===== src/rtl/data_mem_ctrl.sv =====
// data_mem_ctrl: load/store unit bridging CPU memory ops onto a word-only backend
module data_mem_ctrl #(
    parameter int TIMEOUT = 255
) (
    input  logic        clk,
    input  logic        rst,
    input  logic        read_mem,
    input  logic        write_mem,
    input  logic [5:0]  opcode,
    input  logic [31:0] addr,
    input  logic [31:0] wdata,
    output logic [31:0] rdata,
    output logic        stall,
    output logic        misaligned,
    output logic        bus_err,
    output logic        mem_req,
    output logic        mem_we,
    output logic [29:0] mem_addr,
    output logic [31:0] mem_wdata,
    input  logic [31:0] mem_rdata,
    input  logic        mem_ack
);
    localparam int CW = $clog2(TIMEOUT + 1);
    localparam logic [5:0] LH = 6'b100001, LHU = 6'b100101, LB = 6'b100000;
    localparam logic [5:0] LBU = 6'b100100, SH = 6'b101000, SB = 6'b101001;
    typedef enum logic [2:0] {IDLE, RD, WR, RMW_RD, RMW_WR, DONE} state_t;
    state_t state;
    logic [5:0] op_q;
    logic [31:0] a_q, wbuf, load_v, merged;
    logic [CW-1:0] cnt;
    logic [1:0] sz_in, sz_q;
    logic mis_in, sgn;
    logic [7:0] byte_v;
    logic [15:0] half_v;

    // size code: 0 byte, 1 halfword, 2 word (anything unlisted is a word)
    function automatic logic [1:0] size_of(input logic [5:0] op);
        return (op == LB || op == LBU || op == SB) ? 2'd0 : (op == LH || op == LHU || op == SH) ? 2'd1 : 2'd2;
    endfunction

    assign sz_in = size_of(opcode);
    assign sz_q = size_of(op_q);
    assign mis_in = (sz_in == 2'd2) ? |addr[1:0] : ((sz_in == 2'd1) & addr[0]);
    assign stall = (read_mem | write_mem) & (state != DONE);
    assign mem_req = state inside {RD, WR, RMW_RD, RMW_WR};
    assign mem_we = (state == WR) || (state == RMW_WR);
    assign mem_addr = a_q[31:2];
    assign mem_wdata = wbuf;

    // lane extraction for loads and lane merge for sub-word stores
    always_comb begin
        byte_v = mem_rdata[{a_q[1:0], 3'b000} +: 8];
        half_v = mem_rdata[{a_q[1], 4'b0000} +: 16];
        sgn = (op_q == LB) || (op_q == LH);
        load_v = (sz_q == 2'd0) ? {{24{sgn & byte_v[7]}}, byte_v} : (sz_q == 2'd1) ? {{16{sgn & half_v[15]}}, half_v} : mem_rdata;
        merged = mem_rdata;
        if (sz_q == 2'd0)
            merged[{a_q[1:0], 3'b000} +: 8] = wbuf[7:0];
        else
            merged[{a_q[1], 4'b0000} +: 16] = wbuf[15:0];
    end

    // access FSM: capture request in IDLE, run one or two backend transactions, pulse results in DONE
    always_ff @(posedge clk or posedge rst) begin
        if (rst) begin
            state <= IDLE;
            op_q <= '0;
            a_q <= '0;
            wbuf <= '0;
            cnt <= '0;
            rdata <= '0;
            misaligned <= 1'b0;
            bus_err <= 1'b0;
        end else begin
            misaligned <= 1'b0;
            bus_err <= 1'b0;
            case (state)
                IDLE: if (read_mem | write_mem) begin
                    op_q <= opcode;
                    a_q <= addr;
                    wbuf <= wdata;
                    rdata <= '0;
                    cnt <= '0;
                    if (read_mem && write_mem) begin
                        bus_err <= 1'b1;
                        state <= DONE;
                    end else if (mis_in) begin
                        misaligned <= 1'b1;
                        state <= DONE;
                    end else
                        state <= read_mem ? RD : (sz_in == 2'd2) ? WR : RMW_RD;
                end
                RD, WR, RMW_RD, RMW_WR: if (mem_ack) begin
                    cnt <= '0;
                    if (state == RD) rdata <= load_v;
                    if (state == RMW_RD) wbuf <= merged;
                    state <= (state == RMW_RD) ? RMW_WR : DONE;
                end else if (cnt == CW'(TIMEOUT - 1)) begin
                    bus_err <= 1'b1;
                    state <= DONE;
                end else
                    cnt <= cnt + CW'(1);
                default: state <= IDLE;
            endcase
        end
    end
endmodule


===== config.mk =====
export PLATFORM = ihp-sg13g2
export DESIGN_NAME = data_mem_ctrl
export DESIGN_NICKNAME = d
export VERILOG_FILES = /design/src/rtl/data_mem_ctrl.sv
export SDC_FILE = /design/constraint.sdc
export NUM_CORES = 1
export LEC_CHECK = 0
export BUFFER_PORTS_ARGS = -buffer_cell sg13g2_buf_4
export CORE_MARGIN = 24
export CORE_UTILIZATION = 40
export CTS_CLUSTER_DIAMETER = 150
export CTS_CLUSTER_SIZE = 7
export DETAILED_ROUTE_END_ITERATION = 12
export SYNTH_ARGS = -nofsm -noshare
export SYNTH_HDL_FRONTEND = slang
export SYNTH_SLANG_ARGS = --single-unit

===== constraint.sdc =====
create_clock -name clk -period 7.37 [get_ports clk]
set_input_delay 0.737 -clock clk [delete_from_list [all_inputs] [get_ports clk]]
set_output_delay 0.737 -clock clk [all_outputs]
set_load 0.01 [all_outputs]

Yosys cells after proc, flatten, opt, wreduce, memory -nomap -nowiden --
Cells that the tools add are included.
Cells by class: shifts and indexed selects 6, bitwise logic cells 5, mux-type cells 40, reduce and logical (&&, ||, !) cells 22, add/subtract/negate cells 3, equal/unequal tests 27
Operators with widths (number):
- 32-bit 2-to-1 mux | 9
- 32-bit one-hot mux with 2 select lines | 2
- 6-bit equality test, second input constant | 12
- 32-bit bitwise mux | 2
- 16-bit by 7-bit variable shift with 32-bit output, first input constant | 1
- 8-bit by 7-bit variable shift with 32-bit output, first input constant | 1
- 16-bit by 7-bit variable part select with 32-bit output | 1
- 32-bit by 6-bit variable part select with 16-bit output | 1
- 32-bit by 6-bit variable part select with 8-bit output | 1
- 8-bit by 7-bit variable part select with 32-bit output | 1
- 8-bit 2-to-1 mux | 3
- 8-bit one-hot mux with 2 select lines | 1
- 3-bit 2-to-1 mux | 5
- 5-bit negation with 7-bit output | 2
- 1-bit 2-to-1 mux | 11
- 1-bit logical OR | 10
- 2-bit 2-to-1 mux | 5
- 3-bit inequality test, second input constant | 3
- 8-bit by 1-bit adder with 8-bit output, second input constant | 1
- 8-bit equality test, second input constant | 1
- 2-bit inequality test, second input constant | 4
- 4-bit AND reduction | 2
- 3-bit by 2-bit equality test with 1-bit output, second input constant | 2
- 3-bit one-hot mux with 2 select lines | 1
- 16 further kinds | 21
Storage, ports and cells: output and inout bits 99, logic and storage cells 111, flip-flop bits (word level) 115, input port bits 107

Logic depth before layout (Yosys ltp) --
Gate-level depths: netlist of run 1.
word-level depth 12, mapped depth 12, gate-level depth less buffers 7

Worst setup path before layout of run 1 --
Ideal clock, no wire load.
path type input to register, start point input read_mem, end point register wbuf[0], in the netlist mem_wdata[0], data required time 7.248 ns, data arrival time 1.614 ns, path slack 5.634 ns, buffers on the path 4, cell stages on the path 9, library setup time 0.122 ns, cells stage by stage buf_2 -> or2_1 -> buf_2 -> nand2_2 -> a21o_1 -> buf_2 -> a21o_1 -> buf_2 -> mux2_1
On the way: longest elaborated chain between the ends 3
RTL lines:
- from (decl) | line 7 | input logic read_mem,
- 1-bit bitwise OR | line 78 | IDLE: if (read_mem | write_mem) begin
- 2-bit inequality test (no line)
- 4-bit AND reduction (no line)
- to (signal assigned) | line 81 | wbuf <= wdata;
- to (signal assigned) | line 96 | if (state == RMW_RD) wbuf <= merged;
- to (decl) | line 29 | logic [31:0] a_q, wbuf, load_v, merged;
Every way passes these cells. A chain may end at the register's enable or synchronous reset.

Final worst setup path of run 1 --
start point register state[2], end point output mem_req
On the way: longest elaborated chain between the ends 2, elaborated cells on any way between the ends 5, classes of those cells eq/ne (4); reduce/logical (1)
RTL lines:
- from (decl) | line 27 | state_t state;
- from (signal assigned) | line 91 | state <= read_mem ? RD : (sz_in == 2'd2) ? WR : RMW_RD;
- from (signal assigned) | line 97 | state <= (state == RMW_RD) ? RMW_WR : DONE;
- 3-bit by 1-bit equality test with 1-bit output (tied with other cells) | line 45 | assign mem_req = state inside {RD, WR, RMW_RD, RMW_WR};
- 4-bit nonzero test * | line 45
- to (decl) | line 16 | output logic mem_req,
Every way passes the cells marked *; elsewhere a longest branch is shown, timed or not.

==> results.yml, run 1 <==
worst_setup_path:
  cp_num_buf_inv: 4
  critPathMaxStageDelay_ns: 0.22
  critPathMaxFanout: 8
  regToRegSetupSlack_ns: 5.26
  path_cells: "buf_1, or3_1, nand2_2, inv_8, buf_1, buf_4"
  reg2reg_from: "state[2]"
  worstPathRequired_ns: 6.63
  crit_arrival_ns: 1.49
  path_delay_family: "buffers and inverters"
  cp_slowest_cell: "dfrbpq_1"
  reg2reg_depth: 10
  endpoint_kind: "primary output"
  worstSetupPathType: "reg2out"
  crit_top_cell: "buf_1"
  rr_endpoint: "mem_wdata[4]"
  start_kind: "register"
route:
  wirelength_um: 32200
  routed-wl-metal4_um: 1420
  wl_metal3_um: 14100
  drtAntennaViolNets: 0
  wire_per_inst_um: 35.1
  drtIter0Drc: 262
  highest-signal-layer: "Metal4"
  vias: 5840
  drt_first_pass_iters: 4
  drc: 0
  vias_per_cell: 6.36
  metal2Wirelength_um: 16700
finish:
  nNetsFinal: 1014
  layout_commonest_cell: "buf_4"
  final_cell_mix: "buf_4 (205), dfrbpq_1 (115), buf_1 (75)"
  area_delta_synth_final_pct: 36.9
  drive_gt1_frac: 0.290
  antenna_cells: 0
placed_design:
  place_congestion: 0.561
  place.port_buffers: 205
  hpwlAfterDp_um: 26800
clock_tree:
  clk_pin_slew_ns: 0.02
  cts_num_sinks: 115
  ctsResizeCount: 0
  clock_latency_ns: 0.37
  cts_buffers: 49
  htreeDepth: 5
  cts_buffer_depth: 3
  cts_tree: "done"
  root_buffer: "buf_8"
  cts_setup_buffers: 0
  cts_hold_buf: 0
run_status:
  status: "finished with violations"
  violations: "max-fanout violations"
timing:
  finalCriticalPeriod_ns: 2.23
  fmax_mhz: 448
  finalMaxSlewViolations: 0
  fin_crit_sh: 0.303
  finClkSkew_ns: 0.00560
  hold_ws_ns: 0.287
  worst_pin_slew_ns: 0.402
  fanout_violations: 1
  fin_setup_tns_ns: 0
  setup_violations: 0
  rsz0062_at_grt: "no"
  slew_headroom: 0.840
  finalHoldViolations: 0
global_route:
  grt_start_max_net_pins: 17
  grt_pass1_wl_um: 47400
  grt_use_total: 0.0886
  first_global_vias: 6108
  grt_remaining_overflow: 0
  antenna_found_initial: 0
hold_path:
  hold_end: "rdata[0]"
  whs_path_depth: 2
  hp-class: "reg2reg"
  hold_path.startpoint: "rdata[0]"
logic_synthesis:
  synth_cell_types: 38
  syn_area_mm2: 0.0116
  yosysTopAreaCellShare: 0.484
  netlist_instances: 662
  synth_warnings: 1
  synth.area.top_cells: "dfrbpq_1 (48%), mux2_1 (11%), o21ai_1 (4.8%), a22oi_1 (3.7%), buf_1 (3.7%)"
  syn_nets: 769
  syn_area_per_cell_um2: 17.6
  synth_area_leader_cell: "dfrbpq_1"
  synth_seq_area_share: 0.484
  synth-seq-cells: 115
die:
  nWellTaps: 0
  die_area_mm2: 0.0478
  fp.dieH_um: 219
  rows: 44
  initial_utilization: 0.411
  io_pins: 206
  coreArea_mm2: 0.0283
  die_w_um: 219
power_and_ir_drop:
  finalPower_w: 0.00346
  peakVddDrop_uv: 5830
  leakage_nw: 916
  power_density_mw_per_mm2: 217
run:
  drv_cap: 0
==> worst max path at each step <==
stage / start / endpoint / slack, ns / cells past startpoint
6_report: state[2] / mem_req / 5.14 / 6
5_1_grt: state[2] / mem_req / 5.04 / 6
4_1_cts: state[2] / mem_req / 5.15 / 6
3_5_place_dp: rst / rdata[20] / 5.06 / 8
3_3_place_gp: rst / rdata[18] / 5.10 / 8
2_1_floorplan: rst / a_q[0] / 4.45 / 1
==> per-layer routing <==
| metal | global-route usage | vias up |
|---|---|---|
| Metal2 | 0.216 | 2769 |
| Metal3 | 0.141 | 158 |
| Metal4 | 0.00569 | 0 |
| Metal1 | - | 2913 |
| Metal5 | 0 | - |
==> flip-flops by register name, summed over array words and instances, names as in the netlist <==
| signal | cells |
|---|---|
| op_q | 6 |
| cnt | 8 |
| bus_err | 1 |
| state | 3 |
| rdata | 32 |
| a_q | 32 |
| misaligned | 1 |
| mem_wdata | 32 |
==> Yosys cell counts, drive strengths merged <==
cell / instances
or3: 2
a21o: 19
nand2b: 12
nor3: 5
and4: 1
inv: 53
or2: 8
and2: 3
nor2: 23
mux2: 71
xnor2: 4
nand2: 40
a21oi: 40
dfrbpq: 115
nand3: 9
nand4: 3
buf: 86
a221oi: 16
or4: 7
nand3b: 3
and3: 18
mux4: 7
nor4: 6
a22oi: 40
o21ai: 62
nor2b: 5
xor2: 4
==> cells by family (layout without fill, tap and decap cells) <==
family | after synthesis | count (layout) | synth area share
mux | 78 | 78 | 0.134
compound gates | 177 | 177 | 0.158
buf+inv | 139 | 395 | 0.0943
xor+xnor | 8 | 8 | 0.00998
simple gates | 145 | 145 | 0.119
flops | 115 | 115 | 0.484
==> power breakdown <==
| group | internal, W | switching (W) |
|---|---|---|
| Clock | 0.000647 | 0.000255 |
| Sequential | 0.00123 | 0.000140 |
| Combinational | 0.000597 | 0.000582 |
==> final cells by class <==
| class | count | area, µm² |
|---|---|---|
| repair buffers | 280 | 3520 |
| clock inverters | 13 | 70.8 |
| clock buffers | 49 | 1500 |
| multi-input cells | 408 | 4910 |
| inverters | 53 | 301 |
| fillers | 1505 | 12400 |
| flip-flops and latches | 115 | 5630 |
==> worst min-delay path: cells and delay by family (launching register included) <==
kind             cells  cell delay (ns)
AO/OA/AOI/OAI        1             0.04
flip-flops           1             0.17
AND/OR/NAND/NOR      1             0.04
==> stage by stage <==
| stage | utilization | cell area [µm²] | setup slack (ns) | std cells |
|---|---|---|---|---|
| detailed placement | 0.507 | 14400 | 5.06 | 856 |
| CTS | 0.562 | 15900 | 5.15 | 918 |
| floorplan | - | 11600 | 4.45 | 662 |
| global placement | 0.507 | 14400 | 5.10 | 856 |
| global route | 0.562 | 15900 | 5.04 | 918 |
| finish | 0.562 | 15900 | 5.14 | 918 |
Power figures use the tool's default switching activity.
==> run 2: changes to the inputs <==
- PLACE_DENSITY: unset -> 0.67
- clock period: 7.37 -> 1.8 ns (I/O delays scaled with it)
==> run 2 against run 1 <==
The run still ends with max-fanout violations unresolved. Sequential power grew to 4.1 times the previous value. Final cell count rose by 4.6%. Combinational power rose to 4.2 times the previous value. Sequential share of layout area down 1.4 points. Final area increased by 4.1%. First-iteration DRC count is 31% higher. Hold slack worse by 0.27 ns. Clock power increased to 4.1 times the previous value. Clock-buffer cell count is the same. Worst setup slack got worse by 5.1 ns. Largest cell class unchanged. Highest routed layer unchanged.
==> results.yml, run 2 (same netlist as run 1, synthesis figures left out) <==
die:
  initial_utilization: 0.411
  fp.dieH_um: 219
  nWellTaps: 0
  rows: 44
  coreArea_mm2: 0.0283
  die_area_mm2: 0.0478
  die_w_um: 219
  io_pins: 206
worst_setup_path:
  critPathMaxStageDelay_ns: 0.43
  regToRegSetupSlack_ns: 0.008
  cp_num_buf_inv: 2
  crit_path_end: "mem_wdata[15]"
  crit_arrival_ns: 2.05
  cp_slowest_cell: "dlygate4sd3_1"
  path_cells: "nand2b_2, a21o_1, buf_1, nor4_2, and3_1, a221oi_1, dlygate4sd3_1, o21ai_1"
  rr_endpoint: "mem_wdata[15]"
  worstPathRequired_ns: 2.06
  worstSetupPathType: "reg2reg"
  path_delay_family: "buffers and inverters"
  endpoint_kind: "register"
  crit_path_start: "op_q[3]"
  critPathMaxFanout: 8
  path_depth: 8
  start_kind: "register"
  reg2reg_depth: 8
  reg2reg_from: "op_q[3]"
timing:
  setup_violations: 0
  fin_setup_tns_ns: 0
  slew_headroom: 0.856
  finalHoldViolations: 0
  fmax_mhz: 558
  finalCriticalPeriod_ns: 1.79
  hold_ws_ns: 0.0198
  finClkSkew_ns: 0.0369
  worst_pin_slew_ns: 0.362
  fin_crit_sh: 0.996
  finalMaxSlewViolations: 0
  rsz0062_at_grt: "no"
  fanout_violations: 1
clock_tree:
  cts_num_sinks: 115
  htreeDepth: 5
  root_buffer: "buf_8"
  cts_buffers: 49
  clk_pin_slew_ns: 0.02
  cts_tree: "done"
  cts_buffer_depth: 3
  clock_latency_ns: 0.39
power_and_ir_drop:
  comb_power_share: 0.349
  p_seq_frac: 0.393
  p_int_w: 0.0102
  leakage_nw: 901
  power_density_mw_per_mm2: 865
  switching_power_w: 0.00410
  p_clk_frac: 0.258
  peakVddDrop_uv: 11500
  swShare: 0.286
route:
  vias: 6068
  wire_per_inst_um: 35.2
  drtIter0Drc: 342
  drt_first_pass_iters: 5
  wirelength_um: 33800
  drc: 0
  drtAntennaViolNets: 0
  vias_per_cell: 6.32
placed_design:
  hpwlAfterDp_um: 26900
  place_congestion: 0.567
  dp_cells: 862
  place.port_buffers: 205
finish:
  nNetsFinal: 1056
  final_cell_mix: "buf_4 (206), dfrbpq_1 (115), buf_1 (72)"
  fillers: 1410
  area_delta_synth_final_pct: 42.6
  antenna_cells: 0
  drive_gt1_frac: 0.288
  layout_commonest_cell: "buf_4"
  final_cells: 960
run_status:
  status: "finished with violations"
  violations: "max-fanout violations"
global_route:
  grt_remaining_overflow: 0
  antenna_found_initial: 0
  first_global_vias: 6214
  grt_use_total: 0.0919
  grt_start_max_net_pins: 17
  grt_pass1_wl_um: 48500
hold_path:
  hold_path.startpoint: "addr[7]"
  hp-class: "in2reg"
run:
  drv_cap: 0
## run 2: changes by cell type in the layout (fill, tap and decap cells not counted)
cell           change
dlygate4sd3_1     +36
buf_2              +8
buf_4              +1
inv_1              -1
buf_1              -3
inv_2              +1
## run 2: power groups by stage
stage	Combinational, W	Sequential (W)	Clock (W)
after floorplan	0.00294	0.00552	0
after global placement	0.00478	0.00563	0
after detailed placement	0.00486	0.00565	0
after CTS	0.00495	0.00563	0.00372
after global routing	0.00541	0.00573	0.00388
final	0.00500	0.00564	0.00371
## run 2: cell type report
cell class,count,area (µm²),area share
inverters,53,303,0.0183
flip-flops and latches,115,5630,0.340
multi-input cells,408,4910,0.296
repair buffers,322,4170,0.252
clock inverters,13,70.8,0.00427
clock buffers,49,1500,0.0907
## run 2: metal layers
metal | part of all wire | GRT usage | wire length (µm) | up-vias
Metal5 | 0 | 0 | 0 | -
Metal4 | 0.035 | 0.00303 | 1190 | 0
Metal3 | 0.42 | 0.140 | 14300 | 170
Metal2 | 0.54 | 0.235 | 18300 | 2909
Metal1 | - | - | - | 2989
## run 2: worst min-delay path by stage
stage                          endpoint  slack [ns]  cells past startpoint
after floorplan                 op_q[5]        0.26                      2
after detailed placement       rdata[6]        0.28                      2
final                            a_q[7]        0.02                      2
after CTS                       a_q[30]      0.0009                      2
after global placement          op_q[5]        0.28                      2
after global routing      mem_wdata[19]       0.003                      3
## run 2: stage by stage
stage | total power [W] | cell area [µm²] | util | setup WS, ns
after global routing | 0.0150 | 16600 | 0.585 | 0.0172
final | 0.0143 | 16600 | 0.585 | 0.00804
after global placement | 0.0104 | 14400 | 0.509 | 0.298
after detailed placement | 0.0105 | 14400 | 0.509 | 0.214
after CTS | 0.0143 | 16300 | 0.576 | 0.204
after floorplan | 0.00846 | 11600 | - | 0.404
## run 2: what timing repair did
item / 4_1_cts / 5_1_grt
hold buffers: 20 / 16
hold endpoints to repair: 20 / 12
gates resized for setup: 0 / 0
endpoints found under the setup margin: 0 / 0
setup buffers: 0 / 0
==> run 3: changes to the inputs <==
- HOLD_SLACK_MARGIN: unset -> 0.05
==> run 3 against run 2 <==
Routed wire length rose by 5.4%. Power grew 2.0%. First-iteration DRC count grew 24%. Die area did not move. Highest routed layer is now Metal5. The flow finishes with violations (max-fanout violations, negative setup slack). Final cell count is 6.7% higher. Largest cell class unchanged. Worst setup slack worse by 0.030 ns. Maximum frequency down 1.7%. Clock power barely moved.
==> results.yml, run 3 (same netlist as run 1, synthesis figures left out) <==
finish:
  regArea_mm2: 0.00563
  final_cell_mix: "buf_4 (206), dfrbpq_1 (115), dlygate4sd3_1 (96)"
  drive_gt1_frac: 0.271
  fillers: 1316
  area_delta_synth_final_pct: 51.3
  layout_commonest_cell: "buf_4"
  antenna_cells: 0
  final_cells: 1024
  nNetsFinal: 1120
  multi_input_area_mm2: 0.00491
run_status:
  violations: "max-fanout violations, negative setup slack"
  status: "finished with violations"
worst_setup_path:
  rr_endpoint: "mem_wdata[10]"
  critPathMaxStageDelay_ns: 0.44
  cp_num_buf_inv: 2
  regToRegSetupSlack_ns: -0.02
  reg2reg_from: "op_q[3]"
  worstPathRequired_ns: 2.06
  crit_path_start: "op_q[3]"
  start_kind: "register"
  reg2reg_depth: 8
  worstSetupPathType: "reg2reg"
  endpoint_kind: "register"
  critPathMaxFanout: 8
  path_depth: 8
  cp_slowest_cell: "dlygate4sd3_1"
  crit_path_end: "mem_wdata[10]"
  path_delay_family: "buffers and inverters"
  crit_arrival_ns: 2.08
  path_cells: "nand2b_2, a21o_1, buf_1, nor4_2, and3_1, a221oi_1, dlygate4sd3_1, o21ai_1"
route:
  wire_per_inst_um: 34.8
  wirelength_um: 35600
  vias_per_cell: 6.30
  drtAntennaViolNets: 0
  drc: 0
  drtIter0Drc: 424
  vias: 6450
  drt_first_pass_iters: 5
die:
  io_pins: 206
  rows: 44
  fp.dieH_um: 219
  nWellTaps: 0
  die_w_um: 219
  die_area_mm2: 0.0478
  initial_utilization: 0.411
  coreArea_mm2: 0.0283
clock_tree:
  cts_num_sinks: 115
  cts_buffers: 49
  htreeDepth: 5
  clock_latency_ns: 0.39
  cts_tree: "done"
  root_buffer: "buf_8"
  clk_pin_slew_ns: 0.03
  cts_buffer_depth: 3
global_route:
  first_global_vias: 6352
  antenna_found_initial: 0
  grt_use_total: 0.0944
  grt_pass1_wl_um: 49800
  grt_start_max_net_pins: 17
  grt_remaining_overflow: 0
timing:
  worst_pin_slew_ns: 0.372
  finClkSkew_ns: 0.0384
  finalMaxSlewViolations: 0
  fin_crit_sh: 1.01
  setup_slack_ns: -0.0224
  setup_violations: 2
  fin_setup_tns_ns: -0.0254
  fanout_violations: 1
  fmax_mhz: 549
  rsz0062_at_grt: "no"
  slew_headroom: 0.852
  finalCriticalPeriod_ns: 1.82
  finalHoldViolations: 0
power_and_ir_drop:
  p_clk_frac: 0.254
  p_seq_frac: 0.386
  leakage_nw: 866
  peakVddDrop_uv: 13500
  p_int_w: 0.0104
  switching_power_w: 0.00421
  comb_power_share: 0.360
  power_density_mw_per_mm2: 832
  swShare: 0.288
placed_design:
  hpwlAfterDp_um: 26900
  post-place-ws_ns: 0.214
  place.port_buffers: 205
  dp_cells: 862
  place_congestion: 0.567
hold_path:
  hold_path.startpoint: "wdata[31]"
  hp-class: "in2reg"
run:
  drv_cap: 0
-- run 3: worst register-to-register path: stages (launching register included) --
cell,delay [ns]
dfrbpq_1,0.24
nand2b_2,0.10
a21o_1,0.21
buf_1,0.15
nor4_2,0.27
and3_1,0.20
a221oi_1,0.04
dlygate4sd3_1,0.44
o21ai_1,0.09
-- run 3: area by class of cell --
class / count / area share
Timing Repair Buffer: 386 / 0.295
Multi-Input combinational cell: 408 / 0.279
Clock inverter: 13 / 0.00402
Inverter: 53 / 0.0172
Clock buffer: 49 / 0.0854
Sequential cell: 115 / 0.320
-- run 3: worst min path at each step --
stage                    end  slack, ns  cells after the start
4_1_cts        mem_wdata[17]       0.05                      3
2_1_floorplan        op_q[5]       0.26                      2
6_report       mem_wdata[31]       0.08                      4
3_5_place_dp        rdata[6]       0.28                      2
3_3_place_gp         op_q[5]       0.28                      2
5_1_grt            rdata[16]       0.05                      4
-- run 3: power groups by stage --
stage / logic (W) / clock network, W / registers [W]
3_5_place_dp: 0.00486 / 0 / 0.00565
3_3_place_gp: 0.00478 / 0 / 0.00563
5_1_grt: 0.00567 / 0.00389 / 0.00573
2_1_floorplan: 0.00294 / 0 / 0.00552
6_report: 0.00527 / 0.00372 / 0.00565
4_1_cts: 0.00504 / 0.00372 / 0.00563
-- run 3: layer usage --
layer	wire length [µm]	part of all wire	GRT usage
Metal2	19600	0.55	0.244
Metal3	14600	0.41	0.142
Metal4	1390	0.039	0.00303
Metal5	40	0.0011	0
-- run 3: what timing repair did --
| action | CTS | global route |
|---|---|---|
| hold buffers | 51 | 45 |
| setup endpoints to repair | 0 | 2 |
| hold endpoints to repair | 46 | 34 |
| gates resized for setup | 0 | 0 |
| setup buffers | 0 | 4 |
-- run 3: stage by stage --
stage	hold WS, ns	cell area (µm²)	util	power [W]
after global placement	0.276	14400	0.509	0.0104
after CTS	0.0535	16800	0.594	0.0144
after floorplan	0.263	11600	-	0.00846
final	0.0797	17600	0.621	0.0146
after global routing	0.0527	17600	0.621	0.0153
after detailed placement	0.281	14400	0.509	0.0105
